**src/rtl/demux2_sched.sv**
```systemverilog
// Job scheduler that steers one valid/ready stream to lane A or lane B through a single
// output register, with fixed or burst-alternating routing and a done pulse per job.
module demux2_sched #(
  parameter int DATA_WIDTH = 16,
  parameter int CNT_W      = 8
) (
  input  logic                  clk_i,
  input  logic                  rst_i,
  input  logic                  start_i,
  input  logic [1:0]            cfg_mode_i,
  input  logic [CNT_W-1:0]      cfg_burst_i,
  input  logic [CNT_W-1:0]      cfg_total_i,
  output logic                  busy_o,
  output logic                  done_o,
  output logic                  sel_o,
  input  logic [DATA_WIDTH-1:0] in_data_i,
  input  logic                  in_valid_i,
  output logic                  in_ready_o,
  output logic [DATA_WIDTH-1:0] a_data_o,
  output logic                  a_valid_o,
  input  logic                  a_ready_i,
  output logic [DATA_WIDTH-1:0] b_data_o,
  output logic                  b_valid_o,
  input  logic                  b_ready_i,
  output logic [1:0]            dbg_state_o
);

  // Handshake: a word moves on any edge where valid and ready are both high; a held
  // word and its data stay unchanged until its own lane's ready is seen high.
  typedef enum logic [1:0] {
    S_IDLE  = 2'd0,
    S_RUN   = 2'd1,
    S_DRAIN = 2'd2,
    S_DONE  = 2'd3
  } state_t;

  state_t                r_state;
  logic                  r_alt;
  logic [CNT_W-1:0]      r_burst;
  logic [CNT_W-1:0]      r_total;
  logic [CNT_W-1:0]      r_cnt;
  logic [CNT_W-1:0]      r_bcnt;
  logic                  r_sel;
  logic                  r_full;
  logic                  r_tag;
  logic [DATA_WIDTH-1:0] r_data;

  logic w_consume;
  logic w_in_ready;
  logic w_accept;
  logic w_last;
  logic w_burst_end;

  assign w_consume   = r_full && (r_tag ? a_ready_i : b_ready_i);
  assign w_in_ready  = (r_state == S_RUN) && (!r_full || w_consume);
  assign w_accept    = w_in_ready && in_valid_i;
  assign w_last      = (r_cnt + CNT_W'(1)) == r_total;
  assign w_burst_end = (r_bcnt + CNT_W'(1)) == r_burst;

  always_ff @(posedge clk_i or posedge rst_i) begin
    if (rst_i) begin
      r_state <= S_IDLE;
      r_alt   <= 1'b0;
      r_burst <= '0;
      r_total <= '0;
      r_cnt   <= '0;
      r_bcnt  <= '0;
      r_sel   <= 1'b1;
    end else begin
      case (r_state)
        S_IDLE: begin
          if (start_i) begin
            r_alt   <= cfg_mode_i[1];
            // A zero burst length behaves as a burst of one word.
            r_burst <= (cfg_burst_i == '0) ? CNT_W'(1) : cfg_burst_i;
            r_total <= cfg_total_i;
            r_cnt   <= '0;
            r_bcnt  <= '0;
            r_sel   <= (cfg_mode_i != 2'b01);
            r_state <= (cfg_total_i == '0) ? S_DONE : S_RUN;
          end
        end
        S_RUN: begin
          if (w_accept) begin
            r_cnt <= r_cnt + CNT_W'(1);
            if (w_last) r_state <= S_DRAIN;
            if (r_alt) begin
              if (w_burst_end) begin
                r_bcnt <= '0;
                r_sel  <= ~r_sel;
              end else begin
                r_bcnt <= r_bcnt + CNT_W'(1);
              end
            end
          end
        end
        S_DRAIN: begin
          if (!r_full || w_consume) r_state <= S_DONE;
        end
        S_DONE: begin
          r_state <= S_IDLE;
        end
        default: r_state <= S_IDLE;
      endcase
    end
  end

  // Output register: loads a tagged word on accept, empties when its lane takes it.
  always_ff @(posedge clk_i or posedge rst_i) begin
    if (rst_i) begin
      r_full <= 1'b0;
      r_tag  <= 1'b1;
      r_data <= '0;
    end else if (w_accept) begin
      r_full <= 1'b1;
      r_tag  <= r_sel;
      r_data <= in_data_i;
    end else if (w_consume) begin
      r_full <= 1'b0;
    end
  end

  assign in_ready_o  = w_in_ready;
  assign busy_o      = (r_state != S_IDLE);
  assign done_o      = (r_state == S_DONE);
  assign sel_o       = r_sel;
  assign a_valid_o   = r_full && r_tag;
  assign b_valid_o   = r_full && !r_tag;
  assign a_data_o    = a_valid_o ? r_data : '0;
  assign b_data_o    = b_valid_o ? r_data : '0;
  assign dbg_state_o = r_state;

endmodule

```
**config.mk**
```make
export PLATFORM = asap7
export DESIGN_NAME = demux2_sched
export DESIGN_NICKNAME = d
export VERILOG_FILES = /design/src/rtl/demux2_sched.sv
export SDC_FILE = /design/constraint.sdc
export NUM_CORES = 1
export LEC_CHECK = 0
export ABC_AREA = 1
export BUFFER_PORTS_ARGS = -buffer_cell BUFx2_ASAP7_75t_R
export CAP_MARGIN = 10
export CELL_PAD_IN_SITES_DETAIL_PLACEMENT = 0
export CELL_PAD_IN_SITES_GLOBAL_PLACEMENT = 1
export CORE_MARGIN = 1
export CORE_UTILIZATION = 45
export CORNER = WC
export CTS_CLUSTER_SIZE = 25
export DETAILED_ROUTE_END_ITERATION = 10
export PLACE_DENSITY = 0.95
export SLEW_MARGIN = 20
export SYNTH_ARGS = -nofsm -noshare
export SYNTH_HDL_FRONTEND = slang
export SYNTH_SLANG_ARGS = --single-unit
export TNS_END_PERCENT = 10
```
**constraint.sdc**
```tcl
# times in ps, capacitances in fF
create_clock -name clk_i -period 750 [get_ports clk_i]
set_input_delay 150 -clock clk_i [delete_from_list [all_inputs] [get_ports clk_i]]
set_output_delay 150 -clock clk_i [all_outputs]
set_load 1 [all_outputs]
```
* Yosys cells after proc, flatten, opt, wreduce, memory -nomap -nowiden
Index checks and enable logic that the tools add are counted.
Word-level totals: register bits after elaboration 54, latch bits 0, RAM bits 0, ROM bits 0, bits of input ports 40, output and inout port bits 40, word-level logic and storage cells 68, memories 0
Cells by class: $add $sub $neg 2, multipliers 0, divide/modulo/power cells 0, $lt $le $gt $ge 0, eq/ne operators 12, shifts and indexed selects 0, mux-type cells 24, bitwise gates (word level) 1, reductions and logical operators 19
Operators with widths (number):
- $mux 8 | 6
- $mux 16 | 2
- $pmux 8 s2 | 2
- $add 8x1->8 const B | 2
- $eq 8x8->1 | 2
- $logic_not 8->1 | 2
- $ne 2x2->1 const B | 6
- $mux 2 | 5
- $pmux 2 s4 | 1
- $reduce_and 4->1 | 2
- $mux 1 | 7
- $reduce_bool 2->1 | 3
- $logic_and 1x1->1 | 5
- $reduce_and 5->1 | 1
- $eq 2x2->1 const B | 2
- $reduce_and 3->1 | 1
- $eq 2x1->1 const B | 1
- $logic_not 1->1 | 2
- $logic_not 2->1 | 1
- $ne 2x1->1 const B | 1
- $pmux 1 s2 | 1
- $reduce_and 2->1 | 1
- $logic_or 1x1->1 | 1
- $not 1->1 | 1

* Longest topological paths before layout
Gate-level depths: netlist of run 1.
word-level depth 7, gate-level depth with buffers 12, depth with buffers taken out 12

* Worst setup path before layout of run 1
Ideal clock, no wire load.
path kind reg2reg, start point register r_state[1] (netlist: dbg_state_o[1]), end point register r_bcnt[3], library setup time 40.0 ps, arrival 440.2 ps, data required time 710.0 ps, path slack 269.8 ps, cell stages (with the launch flop) 11, path buffers 1, clock period less this slack 480.2 ps, cell sequence DFFASRHQNx1 -> INVx2 -> NOR2x1 -> INVx2 -> AO21x2 -> AND3x4 -> OAI21x1 -> INVx2 -> BUFx6f -> NAND2x1 -> OAI22x1
Between the ends: word-level cells in the longest chain between the ends 5, elaborated cells on any way between the ends 10, those cells by class eq/ne (4); mux (1); reduce/logical (5)
RTL lines:
- start: declaration | line 37 | state_t r_state;
- start signal: assignment | line 80 | r_state <= (cfg_total_i == '0) ? S_DONE : S_RUN;
- $eq 2x1->1 | line 55, 70
- $logic_and 1x1->1 | line 55 | assign w_in_ready = (r_state == S_RUN) && (!r_full || w_consume);
- $logic_and 1x1->1 | line 56 | assign w_accept = w_in_ready && in_valid_i;
- $ne 2x2->1 (no line)
- $reduce_and 4->1 (no line)
- end signal: assignment | line 92 | r_bcnt <= r_bcnt + CNT_W'(1);
- end: declaration | line 42 | logic [CNT_W-1:0] r_bcnt;
Several ways; a longest one is shown, not always the timed one. A chain may end at the register's enable or synchronous reset.

* Worst setup path in the final report of run 1
start point register r_full, end point output port in_ready_o
Between the ends: word-level cells in the longest chain between the ends 3, elaborated cells on any way between the ends 4, those cells by class reduce/logical (4)
RTL lines:
- start: declaration | line 44 | logic r_full;
- start signal: assignment | line 111 | r_full <= 1'b0;
- start signal: assignment | line 115 | r_full <= 1'b1;
- start signal: assignment | line 119 | r_full <= 1'b0;
- $logic_not 1->1 / $logic_and 1x1->1 (equally long branches) | line 55, 54
- $logic_or 1x1->1 * | line 55
- $logic_and 1x1->1 * | line 55
- end: declaration | line 18 | output logic in_ready_o,
Every way passes the cells marked *; elsewhere a longest branch is shown, timed or not.

==> results by stage, run 1 <==
Outcome:
- The flow ran to the end, and the final reports show no timing, DRC or antenna violations.

Placement:
- The routability congestion estimate from global placement is 0.546.
- The placed instances occupy a cell area of 61.0 µm².
- Input and output buffers added on the ports amount to between 70 and 80.
- The placed wire-length estimate after detailed placement is 789 µm.
- The number of placed instances, taps included, is 594.

Setup path:
- The dominant delay contributor by cell family on the critical path is simple AND/OR/NAND/NOR gates.
- For the worst setup path, the data arrival time is approximately 490 ps.
- The sort of element at the end of the critical path is a primary output.
- Walking the worst path, the cells encountered are NOR2x2, AOI22x1, AND2x2, BUFx2.
- The data required time of the critical path is 600 ps.
- The worst stage delay on the critical path is 124 ps.
- The startpoint class of the critical path is a register.
- The setup path with the least slack is of type reg2out.
- Of all nets on the critical path, the largest fanout is 24.
- For this design, the slowest cell found on the critical path is DFFASRHQNx1.
- The number of buffer and inverter instances along the worst setup path is 1.

Power:
- The power density of the placed cells is approximately 5700 nW/µm².
- For this design the static power due to leakage is approximately 610 nW.
- Across the VDD grid, the largest voltage drop is 2.49 mV.

Global routing:
- Across every metal layer, demand over resource in global routing totals 7.44%.
- The pin count of the biggest net entering global routing is 29.
- The via count of the first global-routing pass was between 3000 and 4000.
- The wire length of the first global-routing pass is 1.62 mm.
- The sum of overflow across all layers after global routing is 0.

Clock tree:
- TritonCTS built the clock tree.
- The number of gates resized after CTS is 0.
- Counting every sink on the clock net gives between 50 and 60.
- Buffers inserted during clock tree synthesis total 5.
- The number of H-tree branching levels is 2.
- Hold repair after CTS inserted 0 buffers.
- The root buffer cell chosen for the clock tree is BUFx4.
- The clock transition time at the flip-flop clock pins of the worst setup and hold paths is 48 ps.
- The buffer count from post-CTS setup fixing is 0.
- The clock latency on the worst-skew pair is ~87 ps.
- The clock passes through at most 2 buffers.

Timing:
- The final-layout setup total negative slack is 0 ps.
- The count of pins over their slew limit is 0.
- Setup violations remaining at the end of the flow were counted as 0.
- Setup repair after global routing left no endpoint under its margin.
- For this run, the top clock speed supported by timing is between 1.5 and 2 GHz.
- The tightest hold margin is 87.0 ps.
- The post-route minimum period is 639 ps.
- The transition time at the pin with the least slew margin is between 200 and 250 ps.
- The final hold violation count is 0.
- The largest clock skew in the final design is 6.67 ps.
- The max-slew headroom at the worst pin is between 30% and 40%.
- The fraction of the cycle the final worst path needs is 85.2%.

Die:
- The die outline area is around 160 µm².
- Pin placement for this block handled 80 I/O pins.
- The vertical die dimension is between 10 and 15 µm.
- The area of the core is around 110 µm².
- The initial core utilization is 46.5%.
- The number of placement rows is 39.
- Measured along the x axis, the die boundary spans roughly 13 µm.

Layout:
- The net count of the finished layout is 565.
- The final non-filler cell total is 604.
- Across the whole layout, storage elements account for 20.5 µm².
- The fraction of layout instances using a drive strength above 1 is approximately 28%.
- The area of the multi-input gates is ~27 µm².
- The final standard cell area without fillers is 62.1 µm².
- The layout overhead on the synthesized area is 18.1%.
- The number of filler instances in the final layout is 616.
- The repair_antennas step left the layout with diodes totalling 0.

Min path:
- The worst hold path belongs to the class in2reg.

Logic synthesis:
- The number of different library cells used by synthesis comes to 33.
- The share of synthesized registers carrying an async set or reset is 100%.
- The cell area that synthesis handed to floorplanning was about 53 µm².
- Of the post-synthesis cell area, the dominant cell type holds 38.9%.
- The cell count after synthesis came out at 407.
- The largest area contributor in the synthesized netlist is DFFASRHQNx1.
- The flip-flop cell with the highest count after synthesis is DFFASRHQNx1.
- The count of state elements after synthesis is between 50 and 60.
- For this run, the number of Yosys warnings is 1.
- Yosys attributes the largest share of cell area to DFFASRHQNx1 (39%), NOR2x1 (7.8%), AO21x1 (6.5%).
- A synthesized cell averages 0.129 µm².
- The share of the Yosys chip area taken by registers is about two fifths.

Detailed routing:
- Dividing the detail-routed wire length by the instance count gives 1.62 µm.
- The detailed-routing iteration count for the pre-antenna-repair pass is 4.
- Detailed routing inserted a total of 3725 vias.
- In the final routing, the length of wire on M2 measures 385 µm.
- Once detail routing completed, the nets flagged for antenna violations numbered 0.
- The wire length on M3 is 463 µm.
- The M4 layer wire length in the routed design is 76 µm.
- For this block, the routed nets add up to 980 µm of wire.
- The residual DRC count is 0.
- The first routing iteration left 96 violations.
- Dividing the detail-routed via count by the number of cells gives 6.17.

Run:
- The max-cap check violation count is 0.
## Yosys cell counts, types with 9 or more instances
cell / n
NOR2x1: 47
INVx1: 61
XOR2x2: 12
NAND2x1: 26
AO21x1: 39
BUFx2: 21
AND2x2: 25
AOI21x1: 9
AND3x1: 37
OAI21x1: 17
DFFASRHQNx1: 54
## layer usage
metal / GRT usage [%] / part of all wire [%]
M7: 0 / 0
M6: 0 / 0
M5: 3.01 / 5.5
M4: 1.92 / 7.8
M3: 14.0 / 47
M2: 17.8 / 39
## kinds of logic after synthesis
group / share of synthesized area (%)
xor+xnor: 4.58
flops: 38.9
compound gates: 16.8
simple gates: 29.8
other cells: 0.0832
buf+inv: 9.88
## per-stage QoR
step / utilization [%] / setup slack (ps) / power, mW
after CTS: 54.7 / 111 / 0.352
after detailed placement: 53.9 / 182 / 0.319
after global placement: 53.9 / 187 / 0.315
after floorplan: - / 266 / 0.294
final: 54.9 / 111 / 0.352
after global routing: 54.9 / 88.4 / 0.368
## cell type report
type | instances | share of cell area (%)
multi-input cells | 258 | 43.2
flip-flops and latches | 54 | 33.0
repair buffers | 84 | 10.0
inverters | 68 | 5.00
tie cells | 54 | 3.80
well taps | 78 | 3.66
clock buffers | 5 | 0.822
clock inverters | 3 | 0.493
## power by group
group / switching [mW] / internal [mW] / total [mW] / leakage, nW
clock network: 0.0227 / 0.0117 / 0.0344 / 13.6
logic: 0.108 / 0.0878 / 0.196 / 482
registers: 0.0245 / 0.0963 / 0.121 / 118
## registers in the layout, indices dropped and copies added (netlist names)
name and cells:
r_alt 1, r_cnt 8, r_full 1, r_data 16
r_tag 1, r_bcnt 8, r_burst 8, dbg_state_o 2
sel_o 1, r_total 8
## cell usage in the layout, fill, tap and decap left out, types with 2 or more instances in the layout
cell	instances
DFFASRHQNx1	54
NOR2x2	4
XNOR2x2	3
AND2x2	25
OAI21x1	17
OR5x1	2
AOI22x1	2
AND3x1	37
INVx2	7
TIEHIx1	54
AOI21x1	9
NOR3x1	7
XOR2x2	12
BUFx4	5
AO21x1	39
INVx6	2
OR3x1	2
OAI22x1	6
BUFx2	82
NOR2x1	47
INVx3	2
AO32x1	6
INVx1	60
NAND3x1	7
NAND2x1	26
## worst paths after layout
| check | start | to | slack [ps] | cells past startpoint |
|---|---|---|---|---|
| max | r_full$_DFFE_PP0P_ | in_ready_o | 111 | 4 |
| min | cfg_total_i[2] | r_total[2]$_DFFE_PP0P_ | 87 | 2 |
| min reg2reg | r_burst[0]$_DFFE_PP0P_ | r_burst[0]$_DFFE_PP0P_ | 90 | 1 |
| max reg2reg | r_bcnt[0]$_DFFE_PP0P_ | r_bcnt[4]$_DFFE_PP0P_ | 174 | 10 |
| max in group asynchronous | rst_i | r_data[14]$_DFFE_PP0P_ | 465 | 3 |
| min in group asynchronous | rst_i | r_bcnt[4]$_DFFE_PP0P_ | 100 | 2 |
Power figures use the tool's default switching activity.
==> run 2, diff against run 1 <==
--- a/config.mk
+++ b/config.mk
@@ -12,9 +12,9 @@
 export CELL_PAD_IN_SITES_GLOBAL_PLACEMENT = 1
 export CORE_MARGIN = 1
-export CORE_UTILIZATION = 45
+export CORE_UTILIZATION = 44
 export CORNER = WC
 export CTS_CLUSTER_SIZE = 25
 export DETAILED_ROUTE_END_ITERATION = 10
-export PLACE_DENSITY = 0.95
+export PLACE_DENSITY = 0.94
 export SLEW_MARGIN = 20
 export SYNTH_ARGS = -nofsm -noshare
==> constraint.sdc (replaced) <==
# times in ps, capacitances in fF
create_clock -name clk_i -period 717 [get_ports clk_i]
set_input_delay 35.85 -clock clk_i [delete_from_list [all_inputs] [get_ports clk_i]]
set_output_delay 35.85 -clock clk_i [all_outputs]
set_load 1 [all_outputs]
==> run 2 against run 1 <==
  * Non-clock buffer count up 49
  * First-iteration DRC count did not move
  * Hold slack got worse by 84 ps
  * Power is 6.7% higher
  * Clock power grew 10%
  * Largest power group unchanged
  * Highest routed layer unchanged
  * Combinational power increased by 8%
  * Via count increased by 5.9%
  * Worst setup slack better by 40 ps
  * Design area up 6.0%
  * Largest cell class unchanged
  * Clock skew rose by 0.16 ps
  * Die area grew 1.9%
==> results by stage, run 2 (synthesized netlist as in run 1, its figures left out) <==
Detailed routing:
- The total wire length came to 1.06 mm (+8.6%).
- The total via count after detailed routing is 3945 (+5.9%).
- The wire length per cell came to 1.62 µm (+0.12%).
- The number of nets still failing antenna checks after routing was 0 (unchanged).
- The residual DRC count is 0 (unchanged).
- The number of vias per cell after detailed routing came to 6.02 (-2.3%).
- The number of violations reported at the end of detailed-routing iteration 0 is 96 (unchanged).
- The detailed-routing iteration count for the pre-antenna-repair pass came to 4 (unchanged).

Global routing:
- The pin count of the biggest net entering global routing is 33 (+14%).
- The M4 usage came to 1.83% (-0.091 points).
- The global routing usage on M2 is 16.9% (-0.91 points).
- The sum of overflow across all layers after global routing was 0 (unchanged).
- The wire length of the first global-routing pass is 1.77 mm (+9.3%).
- The via count of the first global-routing pass was 3890 (+10%).
- The aggregate global-route resource usage is 8.01% (+0.56 points).
- The most utilized layer in the global route result is M3.
- The routing usage on M3 is 17.7% (+3.7 points).

Layout:
- The register containing the most flip-flops in the final layout is r_data.
- The number of filler instances in the final layout is 622 (+0.97%).
- In the layout the commonest cells are BUFx2 (130), INVx1 (60), DFFASRHQNx1 (54), TIEHIx1 (54), NOR2x1 (47).
- The commonest non-fill, non-tap cell in the layout is BUFx2.
- The area of the multi-input gates is 26.9 µm² (unchanged).
- The fraction of layout instances using a drive strength above 1 is 34.4% (+6.1 points).
- The number of diodes was 0 (unchanged).
- The flip-flop count of the largest register, all copies and words added is 16 (unchanged).
- Relative to the synthesized area, the layout overhead comes to 25.3%.
- The total number of nets in the final design is 614 (+8.7%).
- The combined flip-flop and latch cell area is 20.5 µm² (unchanged).

Timing:
- The max-slew headroom at the worst pin is 30.6% (-4.6 points).
- Setup repair after global routing left no endpoint under its margin.
- The count of pins over their slew limit is 0 (unchanged).
- The tightest hold margin is 3.01 ps (-83.9 ps).
- The final hold violation count came to 0 (unchanged).
- The maximum achievable frequency is 1.77 GHz.
- The worst setup margin is 151 ps (+40.2 ps).
- The final-layout setup total negative slack is 0 ps (unchanged).
- The smallest clock period supported by the final layout is computed as about 570 ps.
- The number of failing setup endpoints in the final timing report is 0 (unchanged).
- The largest clock skew in the final design came to 6.83 ps (+0.164 ps).
- The fraction of the cycle the final worst path needs is between 70 and 80%.
- The transition time at the pin with the least slew margin is 222 ps (+14.6 ps).

Clock tree:
- The number of gates resized after CTS is 0 (unchanged).
- The number of H-tree branching levels is 2 (unchanged).
- The clock transition time at the flip-flop clock pins of the worst setup and hold paths is 47 ps (about the same).
- The buffer count from post-CTS setup fixing came to 0 (unchanged).
- The maximum count of clock buffers along a single path came to 2 (unchanged).
- The clock latency on the worst-skew pair is 86 ps (about the same).
- TritonCTS built the clock tree.
- The number of hold buffers added after cts is 47 (+47).
- The number of clock sinks came to 54 (unchanged).
- The number of buffers created by CTS was 5 (unchanged).
- CTS placed an instance of BUFx4 at the clock tree root.

Placement:
- The pre-CTS worst setup slack is 151 ps (-31.6 ps).
- The placed wire-length estimate after detailed placement is 813 µm (+3.1%).
- The number of buffer cells added on primary ports is 79 (unchanged).
- The routability congestion estimate from global placement was 0.548 (+0.40%).

Die:
- The die outline area is 167 µm² (+1.9%).
- The horizontal die dimension is 12.9 µm (+0.95%).
- The total I/O pin count came to 80 (unchanged).
- The number of placement rows is 40 (+2.6%).
- The initial core utilization came to 44.8% (-1.6 points).
- The vertical die dimension is 12.9 µm (+0.95%).
- The area of the core is 117 µm² (+3.6%).

Power:
- The switching power is 164 µW (+5.6%).
- The largest vdd supply drop came to 2.53 mV (+1.5%).
- The combinational share of power is 56.1% (+0.2 points).
- The power density of the placed cells was 5700 nW/µm² (+0.66%).
- The power share of the clock group is 10.1% (+0.3 points).
- The power share of the sequential group came to 33.8% (-0.6 points).
- The internal power summed over all cells came to 211 µW (+7.7%).
- The leakage power figure is 662 nW (+8.0%).
- The share of total power consumed by net switching was 43.7% (-0.48 points).

Setup path:
- The worst setup path is captured at a register.
- The category of the most critical setup path is reg2reg.
- The worst setup path is launched from a register.
- The data required time of the critical path is 774 ps (+174 ps).
- The data arrival time at the worst-slack endpoint came to 623 ps (+134 ps).
- The slowest stage of the critical path belongs to the cell DFFASRHQNx1.
- The signal on the critical path passes through NOR2x2, NAND2x1, INVx2, NOR2x1, XOR2x2, NAND3x1, NOR2x1, AOI21x1, INVx2, OAI22x1.
- Broken down by cell family, the worst path's largest delay share belongs to simple AND/OR/NAND/NOR gates.
- The worst stage delay on the critical path is 148 ps (+24 ps).
- The maximum fanout along the worst path came to 7 (-71%).
- The number of buffer and inverter instances along the worst setup path came to 2 (+1).

Min path:
- The worst hold path belongs to the class in2reg.

Run:
- The max-cap check violation count is 0 (unchanged).

Outcome:
- The run finished with clean final reports.
## run 2: cell types whose count changed in the layout (fill, tap and decap cells not counted)
cell	previous run	this run
BUFx4f	0	1
BUFx2	82	130
BUFx8	0	1
INVx3	2	1
INVx4	0	1
INVx6	2	1
## run 2: final timing paths
check / slack (ps) / cells after the start / startpoint / end
max: 151 / 10 / r_bcnt[0]$_DFFE_PP0P_ / r_bcnt[4]$_DFFE_PP0P_
min: 3 / 3 / cfg_burst_i[5] / r_burst[5]$_DFFE_PP0P_
max reg2reg: 151 / 10 / r_bcnt[0]$_DFFE_PP0P_ / r_bcnt[4]$_DFFE_PP0P_
min reg2reg: 96 / 1 / r_burst[0]$_DFFE_PP0P_ / r_burst[0]$_DFFE_PP0P_
max in group asynchronous: 511 / 4 / rst_i / r_cnt[3]$_DFFE_PP0P_
min in group asynchronous: 22 / 3 / rst_i / r_data[0]$_DFFE_PP0P_
## run 2: stage by stage
stage          power [mW]  instances  area, µm²  util [%]
2_1_floorplan       0.307        460       54.9         -
3_3_place_gp        0.330        596       61.1      52.1
3_5_place_dp        0.334        596       61.1      52.1
4_1_cts             0.375        651       65.4      55.8
5_1_grt             0.392        655       65.8      56.2
6_report            0.375        655       65.8      56.2
## run 2: per-layer routing
metal | part of all wire (%) | vias to the layer above | routed length (µm)
M4 | 7.1 | 53 | 76
M2 | 36 | 2127 | 386
M6 | 0 | 0 | 0
M3 | 53 | 193 | 559
M1 | - | 1572 | -
M7 | 0 | - | 0
M5 | 3.9 | 0 | 42
## run 2: tightest hold or removal path, cell delays in order
cell    delay (ps)
BUFx2           23
BUFx2           28
AO21x1          32
## run 2: cell type report
cell class                 instances  share of cell area, %
clock buffer                       6                   1.04
tap                               80                   3.54
tie                               54                   3.59
multi-input combinational        258                   40.8
clock inverter                     2                  0.310
timing repair buffer             133                   14.9
inverter                          68                   4.72
sequential                        54                   31.1
## run 2: power by group through the flow
stage                     Sequential, mW  Clock [mW]  Combinational (mW)
after floorplan                    0.120           0               0.187
after global placement             0.129           0               0.201
after detailed placement           0.129           0               0.205
after CTS                          0.127      0.0385               0.210
after global routing               0.129      0.0405               0.223
final                              0.127      0.0380               0.211
==> run 3, diff against run 2 <==
clock period = 560 ps   (was 717 ps; I/O delays follow)
==> run 3 against run 2 <==
  * Hold slack got worse by 1.0 ps
  * Maximum frequency grew 8.9%
  * Routed wire length decreased by 0.66%
  * Via count grew 1.9%
  * Clock power is 22% higher
  * Flip-flop and latch count stayed put
  * First-iteration DRC count is 4.2% higher
  * Global-route usage fell by 0.21 points
  * Critical path depth shrank 1
==> results by stage, run 3 (synthesized netlist as in run 1, its figures left out) <==
Setup path:
- The largest individual stage delay along the critical path comes from the cell DFFASRHQNx1.
- The data required time of the critical path is 617 ps (-157 ps).
- The sort of element at the end of the critical path is a register.
- STA classifies the critical path startpoint as a register.
- Walking the worst path, the cells encountered are INVx3, NOR2x2, AOI22x1, AO21x2, AND3x4, OAI21x1, INVx2, NAND2x1, OAI22x1.
- The maximum fanout along the worst path is 11 (+4).
- The worst stage delay on the critical path came to 128 ps (-20 ps).
- The data arrival time at the worst-slack endpoint was 576 ps (-47 ps).
- The critical path is of the reg2reg type.

Global routing:
- The routing usage on M3 is 16.2% (-1.4 points).
- The wire length of the first global-routing pass is 1.71 mm (-3.3%).
- The via count of the first global-routing pass came to 3825 (-1.7%).
- The M4 usage was 1.80% (-0.024 points).
- The most utilized layer in the global route result is M2.
- The pin count of the biggest net entering global routing is 31 (-6.1%).
- The aggregate global-route resource usage is 7.80% (-0.21 points).
- The global routing usage on M2 is 17.4% (+0.51 points).
- The sum of overflow across all layers after global routing is 0 (unchanged).

Timing:
- The post-route minimum period is 520 ps (-46.3 ps).
- The final-layout setup total negative slack was 0 ps (unchanged).
- The maximum achievable frequency is 1.92 GHz (+8.9%).
- The final hold violation count was 0 (unchanged).
- The fraction of the cycle the final worst path needs is 92.8% (+14 points).
- The count of pins over their slew limit is 0 (unchanged).
- The largest clock skew in the final design is 8.18 ps (+1.35 ps).
- The transition time at the pin with the least slew margin came to 211 ps (-10.8 ps).
- The number of failing setup endpoints in the final timing report is 0 (unchanged).
- Setup repair after global routing left no endpoint under its margin.
- The tightest hold margin came to 1.96 ps (-1.05 ps).
- The max-slew headroom at the worst pin is 34.0% (+3.4 points).

Layout:
- The area of the multi-input gates is 26.9 µm² (unchanged).
- The number of diodes came to 0 (unchanged).
- The number of filler instances in the final layout was 590 (-5.1%).
- The combined flip-flop and latch cell area is 20.5 µm² (unchanged).
- The library cells used most frequently in the layout, excluding fill and tap cells, are BUFx2 (143), INVx1 (60), DFFASRHQNx1 (54), TIEHIx1 (54), NOR2x1 (47).
- The commonest non-fill, non-tap cell in the layout is BUFx2.
- The fraction of layout instances using a drive strength above 1 was 35.8% (+1.3 points).
- The register containing the most flip-flops in the final layout is r_data.
- The layout overhead on the synthesized area is 27.0%.
- The flip-flop count of the largest register, all copies and words added is 16 (unchanged).
- The total number of nets in the final design came to 626 (+2.0%).

Clock tree:
- The number of clock sinks is 54 (unchanged).
- The clock latency on the worst-skew pair came to 88 ps (+2 ps).
- The number of buffers created by CTS is 5 (unchanged).
- The number of hold buffers added after cts was 54 (+15%).
- The buffer count from post-CTS setup fixing was 0 (unchanged).
- The maximum count of clock buffers along a single path is 2 (unchanged).
- The cell sitting at the root of the clock tree is a BUFx4.
- TritonCTS built the clock tree.
- The number of H-tree branching levels is 2 (unchanged).
- The clock transition time at the flip-flop clock pins of the worst setup and hold paths came to 50 ps (+3 ps).
- The number of gates resized after CTS is 0 (unchanged).

Die:
- The total I/O pin count is 80 (unchanged).
- The horizontal die dimension was 12.9 µm (unchanged).
- The die outline area is 167 µm² (unchanged).
- The number of placement rows is 40 (unchanged).
- The area of the core is 117 µm² (unchanged).
- The initial core utilization is 44.8% (unchanged).
- The vertical die dimension was 12.9 µm (unchanged).

Detailed routing:
- The number of vias per cell after detailed routing is 6.03 (about the same).
- The total wire length is 1.06 mm (-0.66%).
- The number of violations reported at the end of detailed-routing iteration 0 is 100 (+4.2%).
- The detailed-routing iteration count for the pre-antenna-repair pass is 2 (-2).
- The residual DRC count is 0 (unchanged).
- The number of nets still failing antenna checks after routing is 0 (unchanged).
- The wire length per cell is 1.58 µm (-2.4%).
- The total via count after detailed routing is 4020 (+1.9%).

Placement:
- The routability congestion estimate from global placement is 0.540 (-1.4%).
- The number of buffer cells added on primary ports is 79 (unchanged).
- The placed wire-length estimate after detailed placement is 788 µm (-3.1%).

Power:
- The leakage power figure came to 671 nW (+1.3%).
- The power density of the placed cells is 7230 nW/µm² (+27%).
- The largest vdd supply drop came to 3.46 mV (+37%).

Run:
- The max-cap check violation count came to 0 (unchanged).

Min path:
- In this run the worst hold path is classified as in2async.

Outcome:
- The flow ran to the end, and the final reports show no timing, DRC or antenna violations.
run 3: area by class of cell:
cell class	instances	share of cell area [%]
Tie cell	54	3.54
Clock buffer	5	0.765
Tap cell	80	3.50
Inverter	68	4.65
Sequential cell	54	30.7
Timing Repair Buffer	145	15.9
Multi-Input combinational cell	258	40.2
Clock inverter	3	0.743
run 3: critical path, delay by kind of cell, from the launching register on:
family | cells | cell delay, ps
AO/OA/AOI/OAI | 4 | 162
flip-flops | 1 | 128
buffers and inverters | 2 | 101
AND/OR/NAND/NOR | 3 | 94
run 3: routing by layer:
metal / wire length [µm] / share of wire [%]
M7: 0 / 0
M6: 0 / 0
M5: 47 / 4.4
M4: 91 / 8.6
M3: 538 / 51
M2: 379 / 36
run 3: worst paths after layout:
check / slack, ps / start / cells after the start / end
worst max-delay path: 40 / r_tag$_DFFE_PP1P_ / 9 / r_bcnt[1]$_DFFE_PP0P_
worst min-delay path: 2 / rst_i / 3 / r_bcnt[2]$_DFFE_PP0P_
worst max register to register: 40 / r_tag$_DFFE_PP1P_ / 9 / r_bcnt[1]$_DFFE_PP0P_
worst min register to register: 90 / r_burst[0]$_DFFE_PP0P_ / 1 / r_burst[0]$_DFFE_PP0P_
max in group asynchronous: 395 / rst_i / 4 / r_cnt[3]$_DFFE_PP0P_
min in group clk_i: 4 / cfg_burst_i[2] / 4 / r_burst[0]$_DFFE_PP0P_
run 3: through the flow:
stage	power, mW	instances	area, µm²	util [%]	worst slack, ps
after detailed placement	0.432	605	61.8	52.7	43.0
final	0.482	667	66.7	56.9	40.5
after floorplan	0.393	460	54.9	-	79.8
after global routing	0.503	667	66.7	56.9	20.9
after CTS	0.483	667	66.7	56.9	41.9
after global placement	0.427	605	61.8	52.7	54.3
run 3: report_power, final:
part	total (mW)	switching, mW	internal (mW)
logic	0.280	0.155	0.124
clock network	0.0464	0.0309	0.0155
registers	0.156	0.0270	0.129
total	0.482	0.213	0.269
